`src/rtl/serial_pkg.sv`:
```
// serial_pkg
// Shared types and constants for the serial-input front end.
//   state_t          : serializer FSM states (IDLE, SHIFT)
//   IDLE_BIT_DEFAULT : level driven on the serial line between frames
//   frame_len()      : bits per frame for a given word width
// Optional build macro: SERIAL_PARITY_EN (adds one even-parity bit per frame)
package serial_pkg;

  typedef enum logic {
    IDLE  = 1'b0,
    SHIFT = 1'b1
  } state_t;

  localparam logic IDLE_BIT_DEFAULT = 1'b0;

  // With parity enabled every frame carries one extra trailing bit.
  function automatic int frame_len(input int width);
`ifdef SERIAL_PARITY_EN
    return width + 1;
`else
    return width;
`endif
  endfunction

endpackage

```
`src/rtl/bit_serializer.sv`:
```
// bit_serializer
// Accepts a parallel word over a valid/ready handshake and shifts it out
// MSB-first, one bit per clock, on x. x_valid qualifies frame bits and
// frame_done pulses with the final bit of each frame.
// Ports:
//   clk        : rising-edge clock
//   rst        : asynchronous, active-low reset
//   din        : parallel word (sampled only on an accepted handshake)
//   din_valid  : din holds a word to send
//   din_ready  : a word can be accepted this cycle
//   x          : serial bit
//   x_valid    : x carries a frame bit this cycle
//   frame_done : one-cycle pulse on the last bit of a frame
// Optional build macro: SERIAL_PARITY_EN -- appends an even-parity bit
// (XOR of the accepted word) after the data bits.
module bit_serializer
  import serial_pkg::*;
#(
  parameter int   WIDTH    = 8,
  parameter logic IDLE_BIT = IDLE_BIT_DEFAULT
) (
  input  logic             clk,
  input  logic             rst,
  input  logic [WIDTH-1:0] din,
  input  logic             din_valid,
  output logic             din_ready,
  output logic             x,
  output logic             x_valid,
  output logic             frame_done
);

  localparam int FRAME_LEN = frame_len(WIDTH);
  localparam int CW        = $clog2(WIDTH + 1);

  state_t           state;
  // Holds the bits still waiting to be sent; the bit currently on x has
  // already been moved into the x register.
  logic [WIDTH-1:0] shreg;
  logic [CW-1:0]    cnt;
  logic             load;
  logic             next_bit;

`ifdef SERIAL_PARITY_EN
  logic             par;
`endif

  assign load = din_valid && din_ready;

  // Bit to present after the next edge. With parity, the cycle after the
  // last data bit (counter at 1) carries the stored parity instead.
  always_comb begin
    next_bit = shreg[WIDTH-1];
`ifdef SERIAL_PARITY_EN
    if (cnt == CW'(1)) begin
      next_bit = par;
    end
`endif
  end

  // Single FSM process. din_ready is high only in IDLE and in the last-bit
  // cycle, so a handshake in the last-bit cycle chains the next frame with
  // no gap. Each SHIFT edge with cnt != 0 shifts out one more bit.
  always_ff @(posedge clk or negedge rst) begin
    if (!rst) begin
      state      <= IDLE;
      shreg      <= '0;
      cnt        <= '0;
      x          <= IDLE_BIT;
      x_valid    <= 1'b0;
      frame_done <= 1'b0;
      din_ready  <= 1'b0;
`ifdef SERIAL_PARITY_EN
      par        <= 1'b0;
`endif
    end else if (load) begin
      state      <= SHIFT;
      shreg      <= {din[WIDTH-2:0], 1'b0};
      cnt        <= CW'(FRAME_LEN - 1);
      x          <= din[WIDTH-1];
      x_valid    <= 1'b1;
      frame_done <= 1'b0;
      din_ready  <= 1'b0;
`ifdef SERIAL_PARITY_EN
      par        <= ^din;
`endif
    end else if (state == SHIFT && cnt != '0) begin
      shreg      <= shreg << 1;
      cnt        <= cnt - CW'(1);
      x          <= next_bit;
      x_valid    <= 1'b1;
      frame_done <= (cnt == CW'(1));
      din_ready  <= (cnt == CW'(1));
    end else begin
      state      <= IDLE;
      x          <= IDLE_BIT;
      x_valid    <= 1'b0;
      frame_done <= 1'b0;
      din_ready  <= 1'b1;
    end
  end

endmodule

```
`config.mk`:
```
export PLATFORM = ihp-sg13g2
export DESIGN_NAME = bit_serializer
export DESIGN_NICKNAME = d
export VERILOG_FILES = /design/src/rtl/serial_pkg.sv /design/src/rtl/bit_serializer.sv
export SDC_FILE = /design/constraint.sdc
export NUM_CORES = 1
export LEC_CHECK = 0
export BUFFER_PORTS_ARGS = -buffer_cell sg13g2_buf_2
export CAP_MARGIN = 25
export CORE_AREA = 22 22 85 88
export DETAILED_ROUTE_END_ITERATION = 8
export DIE_AREA = 0 0 107 110
export GPL_ROUTABILITY_DRIVEN = 0
export HOLD_SLACK_MARGIN = 0.05
export PLACE_DENSITY_LB_ADDON = 0.1
export SYNTH_ARGS = -nofsm -noshare
export SYNTH_HDL_FRONTEND = slang
export SYNTH_SLANG_ARGS = --single-unit
```
`constraint.sdc`:
```
create_clock -name clk -period 0.83 [get_ports clk]
set_input_delay 0.166 -clock clk [delete_from_list [all_inputs] [get_ports clk]]
set_output_delay 0.166 -clock clk [all_outputs]
set_load 0.05 [all_outputs]
```
==> summary.md, run 1 <==
| Metric | Value |
|---|---|
| Worst setup slack for register-to-register paths | `20 ps` |
| Post-detailed-route count of antenna-violating nets | `0` |
| Startpoint class of the critical path | `flop` |
| Clk slew on worst S/H paths | `60 ps` |
| Cell family contributing the most delay on the critical path | `simple AND/OR/NAND/NOR gates` |
| Layout Skew | `7.02 ps` |
| Chain of cells forming the critical path | `or4_1 > buf_4 > a21oi_1 > a22oi_1` |
| Number of antenna violations at the first check in global routing | `0` |
| Reg-to-Reg End | `shreg[6]` |
| Maximum clock rate | `1240 MHz` |
| Count of cells along the worst hold path | `3` |
| Final Core Density | `0.411` |
| Most common library cell in the layout ignoring fill and taps | `buf_2` |
| Share of layout cells above drive strength 1 | `0.265` |
| Unrepaired setup endpoints after global routing | `true` |
| Leakage power total | `154 nW` |
| Layout Nets | `123` |
| Clock Tree Root | `buf_2` |
| WP buf/inv | `1` |
| Post-route fraction of the period consumed by the critical path | `0.975` |
| Kind of path behind the tightest hold check | `input port to flop` |
| Post-detail-place hpwl | `1.84 mm` |
| Portion of the post-synthesis area used by sequential elements | `0.575` |
| Maximum single-stage delay on the critical path | `240 ps` |
| Leading area contributor after synthesis | `dfrbpq_1` |
| WS Path Type | `flop to flop` |
| Top area cells in the synthesized netlist | `dfrbpq_1, o21ai_1, a21oi_1` |
| Number of sinks driven by the clock tree | `16` |
| Power Density | `1770 nW/µm²` |
| Worst slew slack as a fraction of its limit | `0.928` |
| Sum of negative setup slack | `0 ps` |
| Number of max-capacitance violations reported | `0` |
| Via count of the first global-routing pass | `664` |
| DRC marker count from the first detailed-route iteration | `22` |
| Initial cell density of the core | `0.338` |
| Setup violations, final | `0` |
| Number of primary I/O pins | `15` |
| Pins over their fanout limit | `0` |
| Number of nets in the synthesized netlist | `92` |
| Area Growth Syn to Fin | `21.7%` |
| Number of well taps | `0` |
| Count of fill cells added during filler insertion | `270` |
| Rows | `17` |
| Final number of hold-violating endpoints | `0` |
| H-tree depth reported by CTS | `2` |
| Total Routed Length | `2.45 mm` |
| Hold Crit Endpoint | `shreg[1]` |
| Number of distinct library cells after synthesis | `15` |
| Total of flip-flops plus latches after synthesis | `16` |
| Result of the run | `complete, no violations` |
| Max Transition Viols Final | `0` |
| Global-route wire length before repair | `3.90 mm` |
| Slowest CP cell | `or4_1` |
| Vias | `627` |
| Shortest clock period the worst path allows after layout | `810 ps` |
| Largest net degree at the start of global routing | `9` |
| Die outline area | `11800 µm²` |
| Grt total ovfl | `0` |
| Buffers added on ports | `14` |
| R2R Path Start | `cnt[0]` |
| Critical Path Sink Type | `flop` |
| Cts bufs inserted | `5` |
| TritonCTS clock tree | `done` |
| DRC violations left | `0` |
| Area of the core | `4040 µm²` |
| Critical Path AT | `880 ps` |
| Post-Synthesis Cells | `81` |
| Total Routing Usage GR | `0.0321` |
| Mean Syn Cell Area | `16.8 µm²` |
| Buffer levels on the longest clock path | `2` |
| Share of the synthesized area in the top cell type | `0.575` |
| Worst-Margin Slew | `179 ps` |
| Worst-skew pair later-pin latency | `180 ps` |
| Detailed-router iteration count before antenna repair | `4` |
| Count of inserted antenna diode cells | `0` |
| Worst reg-to-reg path cell count | `4` |
| Maximum fanout count along the critical path | `5` |
| Required arrival time at the worst endpoint | `900 ps` |
| Vertical die dimension | `110 µm` |
| Synthesis Warnings | `1` |
| Commonest non-fill, non-tap cells in the layout | `buf_2, dfrbpq_1, o21ai_1, buf_1, a21oi_1` |
| Overall die width | `107 µm` |
| Drt wl/cell | `21.7 µm` |
| Area of the mapped netlist | `1360 µm²` |
| Peak VDD IR | `8.81 mV` |
| Via density per instance | `5.55` |
| Beginning of the worst hold path | `din[0]` |
==> cells by family (layout without fill, tap and decap cells) <==
logic type	Yosys count	in the layout	synth area share
flops	16	16	0.575
compound gates	26	26	0.181
buf+inv	12	44	0.0585
simple gates	27	27	0.186
==> worst max-delay path by stage <==
stage / from / end / slack (ps) / cells after the start
floorplan: din_ready / x / 20 / 5
global placement: cnt[0] / cnt[0] / 20 / 3
detailed placement: cnt[0] / x / 8 / 3
CTS: cnt[3] / shreg[5] / 20 / 4
global route: cnt[0] / shreg[6] / -30 / 4
finish: cnt[0] / shreg[6] / 20 / 4
==> what timing repair did <==
item                       CTS  global route
resized for setup            0             2
pin swaps                    1             2
setup endpoints to repair    2             7
hold buffers                 0             0
setup buffers                2             0
==> metal layers <==
layer	GRT usage	routed length [µm]	vias to the layer above
Metal1	-	-	351
Metal2	0.0792	1350	272
Metal3	0.0519	1100	4
Metal4	0	8	0
Metal5	0	0	-
==> power breakdown <==
group	total (W)	internal (W)	switching, W
clock	0.000338	0.000160	0.000178
sequential	0.00163	0.00151	0.000117
combinational	0.000963	0.000404	0.000559
total	0.00293	0.00208	0.000854
==> worst min-delay path: stages <==
cell and delay (ps):
buf_2 60, nand2_1 30, o21ai_1 40
==> synthesized netlist by cell type, drive strengths merged <==
library cell / number
nor3: 3
a21oi: 9
buf: 4
and2: 7
nor4: 1
nand2b: 3
inv: 8
nand3: 2
nor2: 2
dfrbpq: 16
o21ai: 11
nand2: 7
a22oi: 6
or4: 2
==> area by class of cell <==
type,instances,area [µm²],area share
Timing Repair Buffer,28,259,0.156
Sequential cell,16,789,0.475
Inverter,8,43.5,0.0262
Clock buffer,8,67.1,0.0404
Multi-Input combinational cell,53,501,0.302
==> state kept, by name, summed over array words and instances, names as in the netlist <==
name and flops:
x_valid 1, cnt 4, frame_done 1, x 1
shreg 7, din_ready 1, state 1
==> per-stage QoR <==
stage	cells	setup slack, ps	cell area [µm²]	hold WS (ps)	power [W]
2_1_floorplan	81	18.3	1370	262	0.00228
3_3_place_gp	103	24.0	1570	291	0.00259
3_5_place_dp	103	8.07	1570	290	0.00259
4_1_cts	113	17.2	1660	135	0.00295
5_1_grt	113	-26.2	1660	126	0.00310
6_report	113	20.4	1660	142	0.00293
(Power assumes the default switching activity.)
==> run 2: changes to the inputs <==
--- a/config.mk
+++ b/config.mk
@@ -13,6 +13,7 @@
 export GPL_ROUTABILITY_DRIVEN = 0
 export HOLD_SLACK_MARGIN = 0.05
 export PLACE_DENSITY_LB_ADDON = 0.1
+export REMOVE_ABC_BUFFERS = 1
 export SYNTH_ARGS = -nofsm -noshare
 export SYNTH_HDL_FRONTEND = slang
 export SYNTH_SLANG_ARGS = --single-unit
==> summary.md, run 2 (synthesis results as in run 1) <==
| Metric | Value |
|---|---|
| Worst-skew pair later-pin latency | `190 ps` |
| Worst-Margin Slew | `175 ps` |
| Rows | `17` |
| Count of inserted antenna diode cells | `0` |
| Via count of the first global-routing pass | `674` |
| Number of sinks driven by the clock tree | `16` |
| Final number of hold-violating endpoints | `0` |
| Crit path setup slack, layout | `47.9 ps` |
| Area of the core | `4040 µm²` |
| Layout Skew | `3.95 ps` |
| Non-Filler Instances | `110` |
| CP startpoint | `cnt[3]` |
| Unrepaired setup endpoints after global routing | `true` |
| Peak VDD IR | `20.3 mV` |
| Post-detail-place hpwl | `1.83 mm` |
| Maximum fanout count along the critical path | `6` |
| TritonCTS clock tree | `done` |
| Critical Path AT | `850 ps` |
| Pins over their fanout limit | `0` |
| Number of well taps | `0` |
| Detailed-router iteration count before antenna repair | `4` |
| Most flop-heavy register | `shreg` |
| Post-route fraction of the period consumed by the critical path | `0.942` |
| DRC violations left | `0` |
| Leakage power total | `156 nW` |
| Maximum clock rate | `1280 MHz` |
| Worst slew slack as a fraction of its limit | `0.930` |
| WS Path Type | `flop to flop` |
| DRC marker count from the first detailed-route iteration | `35` |
| Number of antenna violations at the first check in global routing | `0` |
| Layout Nets | `123` |
| Buffers added on ports | `14` |
| Vertical die dimension | `110 µm` |
| Buffer levels on the longest clock path | `2` |
| Kind of path behind the tightest hold check | `input port to flop` |
| Grt total ovfl | `0` |
| Post-CTS Hold Fix Bufs | `0` |
| Overall die width | `107 µm` |
| Largest net degree at the start of global routing | `9` |
| Startpoint class of the critical path | `flop` |
| Drt wl/cell | `21.8 µm` |
| Total Routed Length | `2.39 mm` |
| Global-route wire length before repair | `3.97 mm` |
| Share of layout cells above drive strength 1 | `0.245` |
| Setup violations, final | `0` |
| Sum of negative setup slack | `0 ps` |
| Most common library cell in the layout ignoring fill and taps | `buf_2` |
| Reg-to-Reg End | `shreg[4]` |
| Power Density | `1750 nW/µm²` |
| Shortest clock period the worst path allows after layout | `782 ps` |
| Critical Path Sink Type | `flop` |
| Clock Tree Root | `buf_2` |
| Via density per instance | `5.65` |
| Clk slew on worst S/H paths | `50 ps` |
| Number of instances in the placed design | `104` |
| Cts bufs inserted | `5` |
| Worst setup path end | `shreg[4]` |
| Result of the run | `complete, no violations` |
| Number of primary I/O pins | `15` |
| Total Routing Usage GR | `0.0325` |
| Largest registers | `shreg (7), cnt (4)` |
| Number of max-capacitance violations reported | `0` |
| Vias | `622` |
| Worst reg-to-reg path cell count | `4` |
| R2R Path Start | `cnt[3]` |
| Flip-flop count of the largest register after layout | `7` |
| Post-detailed-route count of antenna-violating nets | `0` |
| Worst setup slack for register-to-register paths | `50 ps` |
| H-tree depth reported by CTS | `2` |
| Setup Slack @ Placement | `-2.51 ps` |
| Die outline area | `11800 µm²` |
| Commonest non-fill, non-tap cells in the layout | `buf_2, dfrbpq_1, o21ai_1` |
| Max Transition Viols Final | `0` |
| Area Growth Syn to Fin | `20.1%` |
| Initial cell density of the core | `0.338` |
| Required arrival time at the worst endpoint | `900 ps` |
run 2: changes by cell type in the layout (fill, tap and decap cells not counted), sizes merged:
cell,change
buf,-3
run 2: layout make-up:
cell class	instances	area, µm²
timing repair buffer	28	263
clock buffer	5	45.4
inverter	8	43.5
multi-input combinational	53	501
fill	265	2400
sequential	16	786
run 2: layer usage:
| layer | vias to the layer above | GRT usage | wire length [µm] |
|---|---|---|---|
| Metal4 | 0 | 0 | 21 |
| Metal3 | 6 | 0.0538 | 1110 |
| Metal2 | 263 | 0.0788 | 1260 |
| Metal5 | - | 0 | 0 |
| Metal1 | 353 | - | - |
run 2: critical path, cell delays in order, from the launching register on:
cell and delay (ps):
dfrbpq_2 200, or4_1 230, buf_4 100, a21oi_1 70, a22oi_1 70
run 2: worst min-delay path by stage:
| stage | from | to | slack, ps | depth (start not counted) |
|---|---|---|---|---|
| floorplan | rst | cnt[0] | 260 | 0 |
| global placement | shreg[4] | shreg[4] | 290 | 2 |
| detailed placement | shreg[7] | x | 290 | 2 |
| CTS | din[7] | x | 130 | 3 |
| global route | din[0] | shreg[1] | 110 | 3 |
| finish | din[7] | x | 130 | 3 |
run 2: power breakdown:
group | internal (W) | switching, W | total [W]
Combinational | 0.000406 | 0.000552 | 0.000959
Sequential | 0.00151 | 0.000113 | 0.00162
Clock | 0.000119 | 0.000175 | 0.000294
run 2: through the flow:
step / cell area, µm² / util / hold WS (ps) / total power [W]
2_1_floorplan: 1330 / - / 262 / 0.00224
3_3_place_gp: 1580 / 0.390 / 293 / 0.00259
3_5_place_dp: 1580 / 0.390 / 293 / 0.00259
4_1_cts: 1640 / 0.405 / 128 / 0.00290
5_1_grt: 1640 / 0.405 / 115 / 0.00307
6_report: 1640 / 0.405 / 132 / 0.00287
run 2: repair_timing:
| item | CTS | global route |
|---|---|---|
| setup buffers | 1 | 0 |
| pin swaps | 1 | 4 |
| setup endpoints to repair | 3 | 7 |
| gates resized for setup | 0 | 1 |
==> run 3: changes to the inputs <==
--- a/config.mk
+++ b/config.mk
@@ -5,6 +5,7 @@
 export SDC_FILE = /design/constraint.sdc
 export NUM_CORES = 1
 export LEC_CHECK = 0
+export ABC_AREA = 1
 export BUFFER_PORTS_ARGS = -buffer_cell sg13g2_buf_2
 export CAP_MARGIN = 25
 export CORE_AREA = 22 22 85 88
==> constraint.sdc (replaced) <==
create_clock -name clk -period 1 [get_ports clk]
set_input_delay 0.2 -clock clk [delete_from_list [all_inputs] [get_ports clk]]
set_output_delay 0.2 -clock clk [all_outputs]
set_load 0.05 [all_outputs]
==> summary.md, run 3 <==
| Metric | Value |
|---|---|
| Result of the run | `complete, no violations` |
| Number of well taps | `0` |
| TritonCTS clock tree | `done` |
| Maximum clock rate | `1200 MHz` |
| Cts bufs inserted | `5` |
| Total of flip-flops plus latches after synthesis | `16` |
| Vertical die dimension | `110 µm` |
| Share of the synthesized area in compound gates (AO/OA/AOI/OAI) | `0.0599` |
| Setup violations, final | `0` |
| Final number of hold-violating endpoints | `0` |
| Clk slew on worst S/H paths | `50 ps` |
| Setup Slack @ Placement | `149 ps` |
| Worst setup path end | `shreg[5]` |
| Area taken by flip-flops and latches | `784 µm²` |
| Leakage power total | `158 nW` |
| Buffer levels on the longest clock path | `2` |
| Critical Path AT | `900 ps` |
| Worst reg-to-reg path cell count | `6` |
| Dominant combinational cell family by area after synthesis | `simple AND/OR/NAND/NOR gates` |
| Leading area contributor after synthesis | `dfrbpq_1` |
| Combined area of the multi-input logic cells | `486 µm²` |
| Worst setup slack for register-to-register paths | `170 ps` |
| Worst-skew pair later-pin latency | `180 ps` |
| Number of antenna violations at the first check in global routing | `0` |
| Total Routed Length | `2.27 mm` |
| Crit path setup slack, layout | `166 ps` |
| Power Density | `1380 nW/µm²` |
| Shortest clock period the worst path allows after layout | `834 ps` |
| Post-synth top flop | `dfrbpq_1` |
| Most flop-heavy register | `shreg` |
| Pins over their fanout limit | `0` |
| Drt wl/cell | `20.3 µm` |
| Fraction of the mapped netlist area in simple logic gates | `0.297` |
| Number of sinks driven by the clock tree | `16` |
| Worst hold slack | `191 ps` |
| Worst slew slack as a fraction of its limit | `0.913` |
| Synthesis Warnings | `1` |
| Mux share of post-synthesis cell area | `0` |
| Rows | `17` |
| Number of distinct library cells after synthesis | `13` |
| H-tree depth reported by CTS | `2` |
| Required arrival time at the worst endpoint | `1070 ps` |
| Kind of path behind the tightest hold check | `input port to async pin` |
| Number of max-capacitance violations reported | `0` |
| Maximum fanout count along the critical path | `8` |
| DRC violations left | `0` |
| Via count of the first global-routing pass | `612` |
| Layout Skew | `3.93 ps` |
| Flip-flop count of the largest register after layout | `7` |
| Sum of negative setup slack | `0 ps` |
| Portion of the post-synthesis area used by sequential elements | `0.575` |
| Top area cells in the synthesized netlist | `dfrbpq_1, nand2_1, nand3_1` |
| Total Routing Usage GR | `0.0306` |
| Vias | `603` |
| Critical Path Sink Type | `flop` |
| Count of fill cells added during filler insertion | `267` |
| Mean Syn Cell Area | `15.5 µm²` |
| Area of the mapped netlist | `1360 µm²` |
| Number of primary I/O pins | `15` |
| Grt total ovfl | `0` |
| Share of layout cells above drive strength 1 | `0.241` |
| Post-route fraction of the period consumed by the critical path | `0.834` |
| Final Core Density | `0.392` |
| Layout Nets | `125` |
| Unrepaired setup endpoints after global routing | `false` |
| Post-detail-place hpwl | `1.77 mm` |
| Worst-Margin Slew | `218 ps` |
| Largest net degree at the start of global routing | `9` |
| CTS resizes | `0` |
| Most numerous cell types in the synthesized netlist | `nand2_1, dfrbpq_1, inv_1, nand3_1, o21ai_1` |
| Xor and xnor fraction of the mapped netlist area | `0` |
| Reg-to-Reg End | `shreg[5]` |
| Die outline area | `11800 µm²` |
| Commonest non-fill, non-tap cells in the layout | `nand2_1, buf_2, dfrbpq_1` |
| Number of setup buffers added after CTS | `0` |
| DRC marker count from the first detailed-route iteration | `18` |
| Clock Tree Root | `buf_2` |
| Detailed-router iteration count before antenna repair | `4` |
| Area of the core | `4040 µm²` |
| Post-Synthesis Cells | `88` |
| WS Path Type | `flop to flop` |
| Dpl cell area | `1540 µm²` |
| Via density per instance | `5.38` |
| Buffers added on ports | `14` |
| Post-CTS Hold Fix Bufs | `0` |
| Initial cell density of the core | `0.337` |
| Share of the synthesized area in the top cell type | `0.575` |
| Max Transition Viols Final | `0` |
| Peak VDD IR | `6.77 mV` |
| Startpoint class of the critical path | `flop` |
| R2R Path Start | `cnt[0]` |
| Post-route cell area | `1580 µm²` |
| Count of inserted antenna diode cells | `0` |
| CP startpoint | `cnt[0]` |
| Overall die width | `107 µm` |
| Post-detailed-route count of antenna-violating nets | `0` |
| Most numerous cell in the Yosys netlist | `nand2_1` |
| Area Growth Syn to Fin | `16.1%` |
| Largest registers | `shreg (7), cnt (4)` |
| Most common library cell in the layout ignoring fill and taps | `nand2_1` |
| Global-route wire length before repair | `3.67 mm` |
## run 3: cell count changes after synthesis, moves of 5 or more
cell     delta
inv_1       +5
o21ai_1     -5
a21oi_1     -6
and2_1      -7
nand3_1    +11
nand2_1    +19
a22oi_1     -6
## run 3: cell type report
| class | count | share of cell area |
|---|---|---|
| flip-flops and latches | 16 | 0.495 |
| multi-input cells | 57 | 0.307 |
| repair buffers | 21 | 0.124 |
| inverters | 13 | 0.0447 |
| clock buffers | 5 | 0.0287 |
## run 3: cell families (layout without fill, tap and decap cells)
| family | Yosys count | after routing |
|---|---|---|
| compound gates | 9 | 9 |
| buf+inv | 15 | 39 |
| flops | 16 | 16 |
| simple gates | 48 | 48 |
## run 3: critical path, cell delays in order, from the launching register on
cell      delay (ps)
dfrbpq_1         210
nor2_2           110
nand2_2           60
nand2_2           90
nand2_2          130
nand2_1           60
nand2_1           60
## run 3: per-stage QoR
stage | total power [W] | instances
floorplan | 0.00174 | 86
global placement | 0.00195 | 107
detailed placement | 0.00197 | 107
CTS | 0.00220 | 112
global route | 0.00231 | 112
finish | 0.00218 | 112
## run 3: per-layer routing
metal	global-route usage	wire, µm
Metal2	0.0748	1200
Metal3	0.0500	1050
Metal4	0	19
Metal5	0	0
## run 3: report_power, final
| group | switching [W] | internal, W |
|---|---|---|
| Clock | 0.000132 | 0.0000987 |
| Combinational | 0.000421 | 0.000230 |
| Sequential | 0.0000879 | 0.00121 |
## run 3: how the worst min path moves through the flow
stage	start	endpoint	slack [ps]	depth (start not counted)
6_report	rst	shreg[7]	190	1
5_1_grt	rst	shreg[7]	170	1
4_1_cts	rst	shreg[7]	190	1
3_5_place_dp	shreg[1]	shreg[1]	280	2
3_3_place_gp	shreg[5]	shreg[5]	290	2
2_1_floorplan	shreg[7]	x	270	2
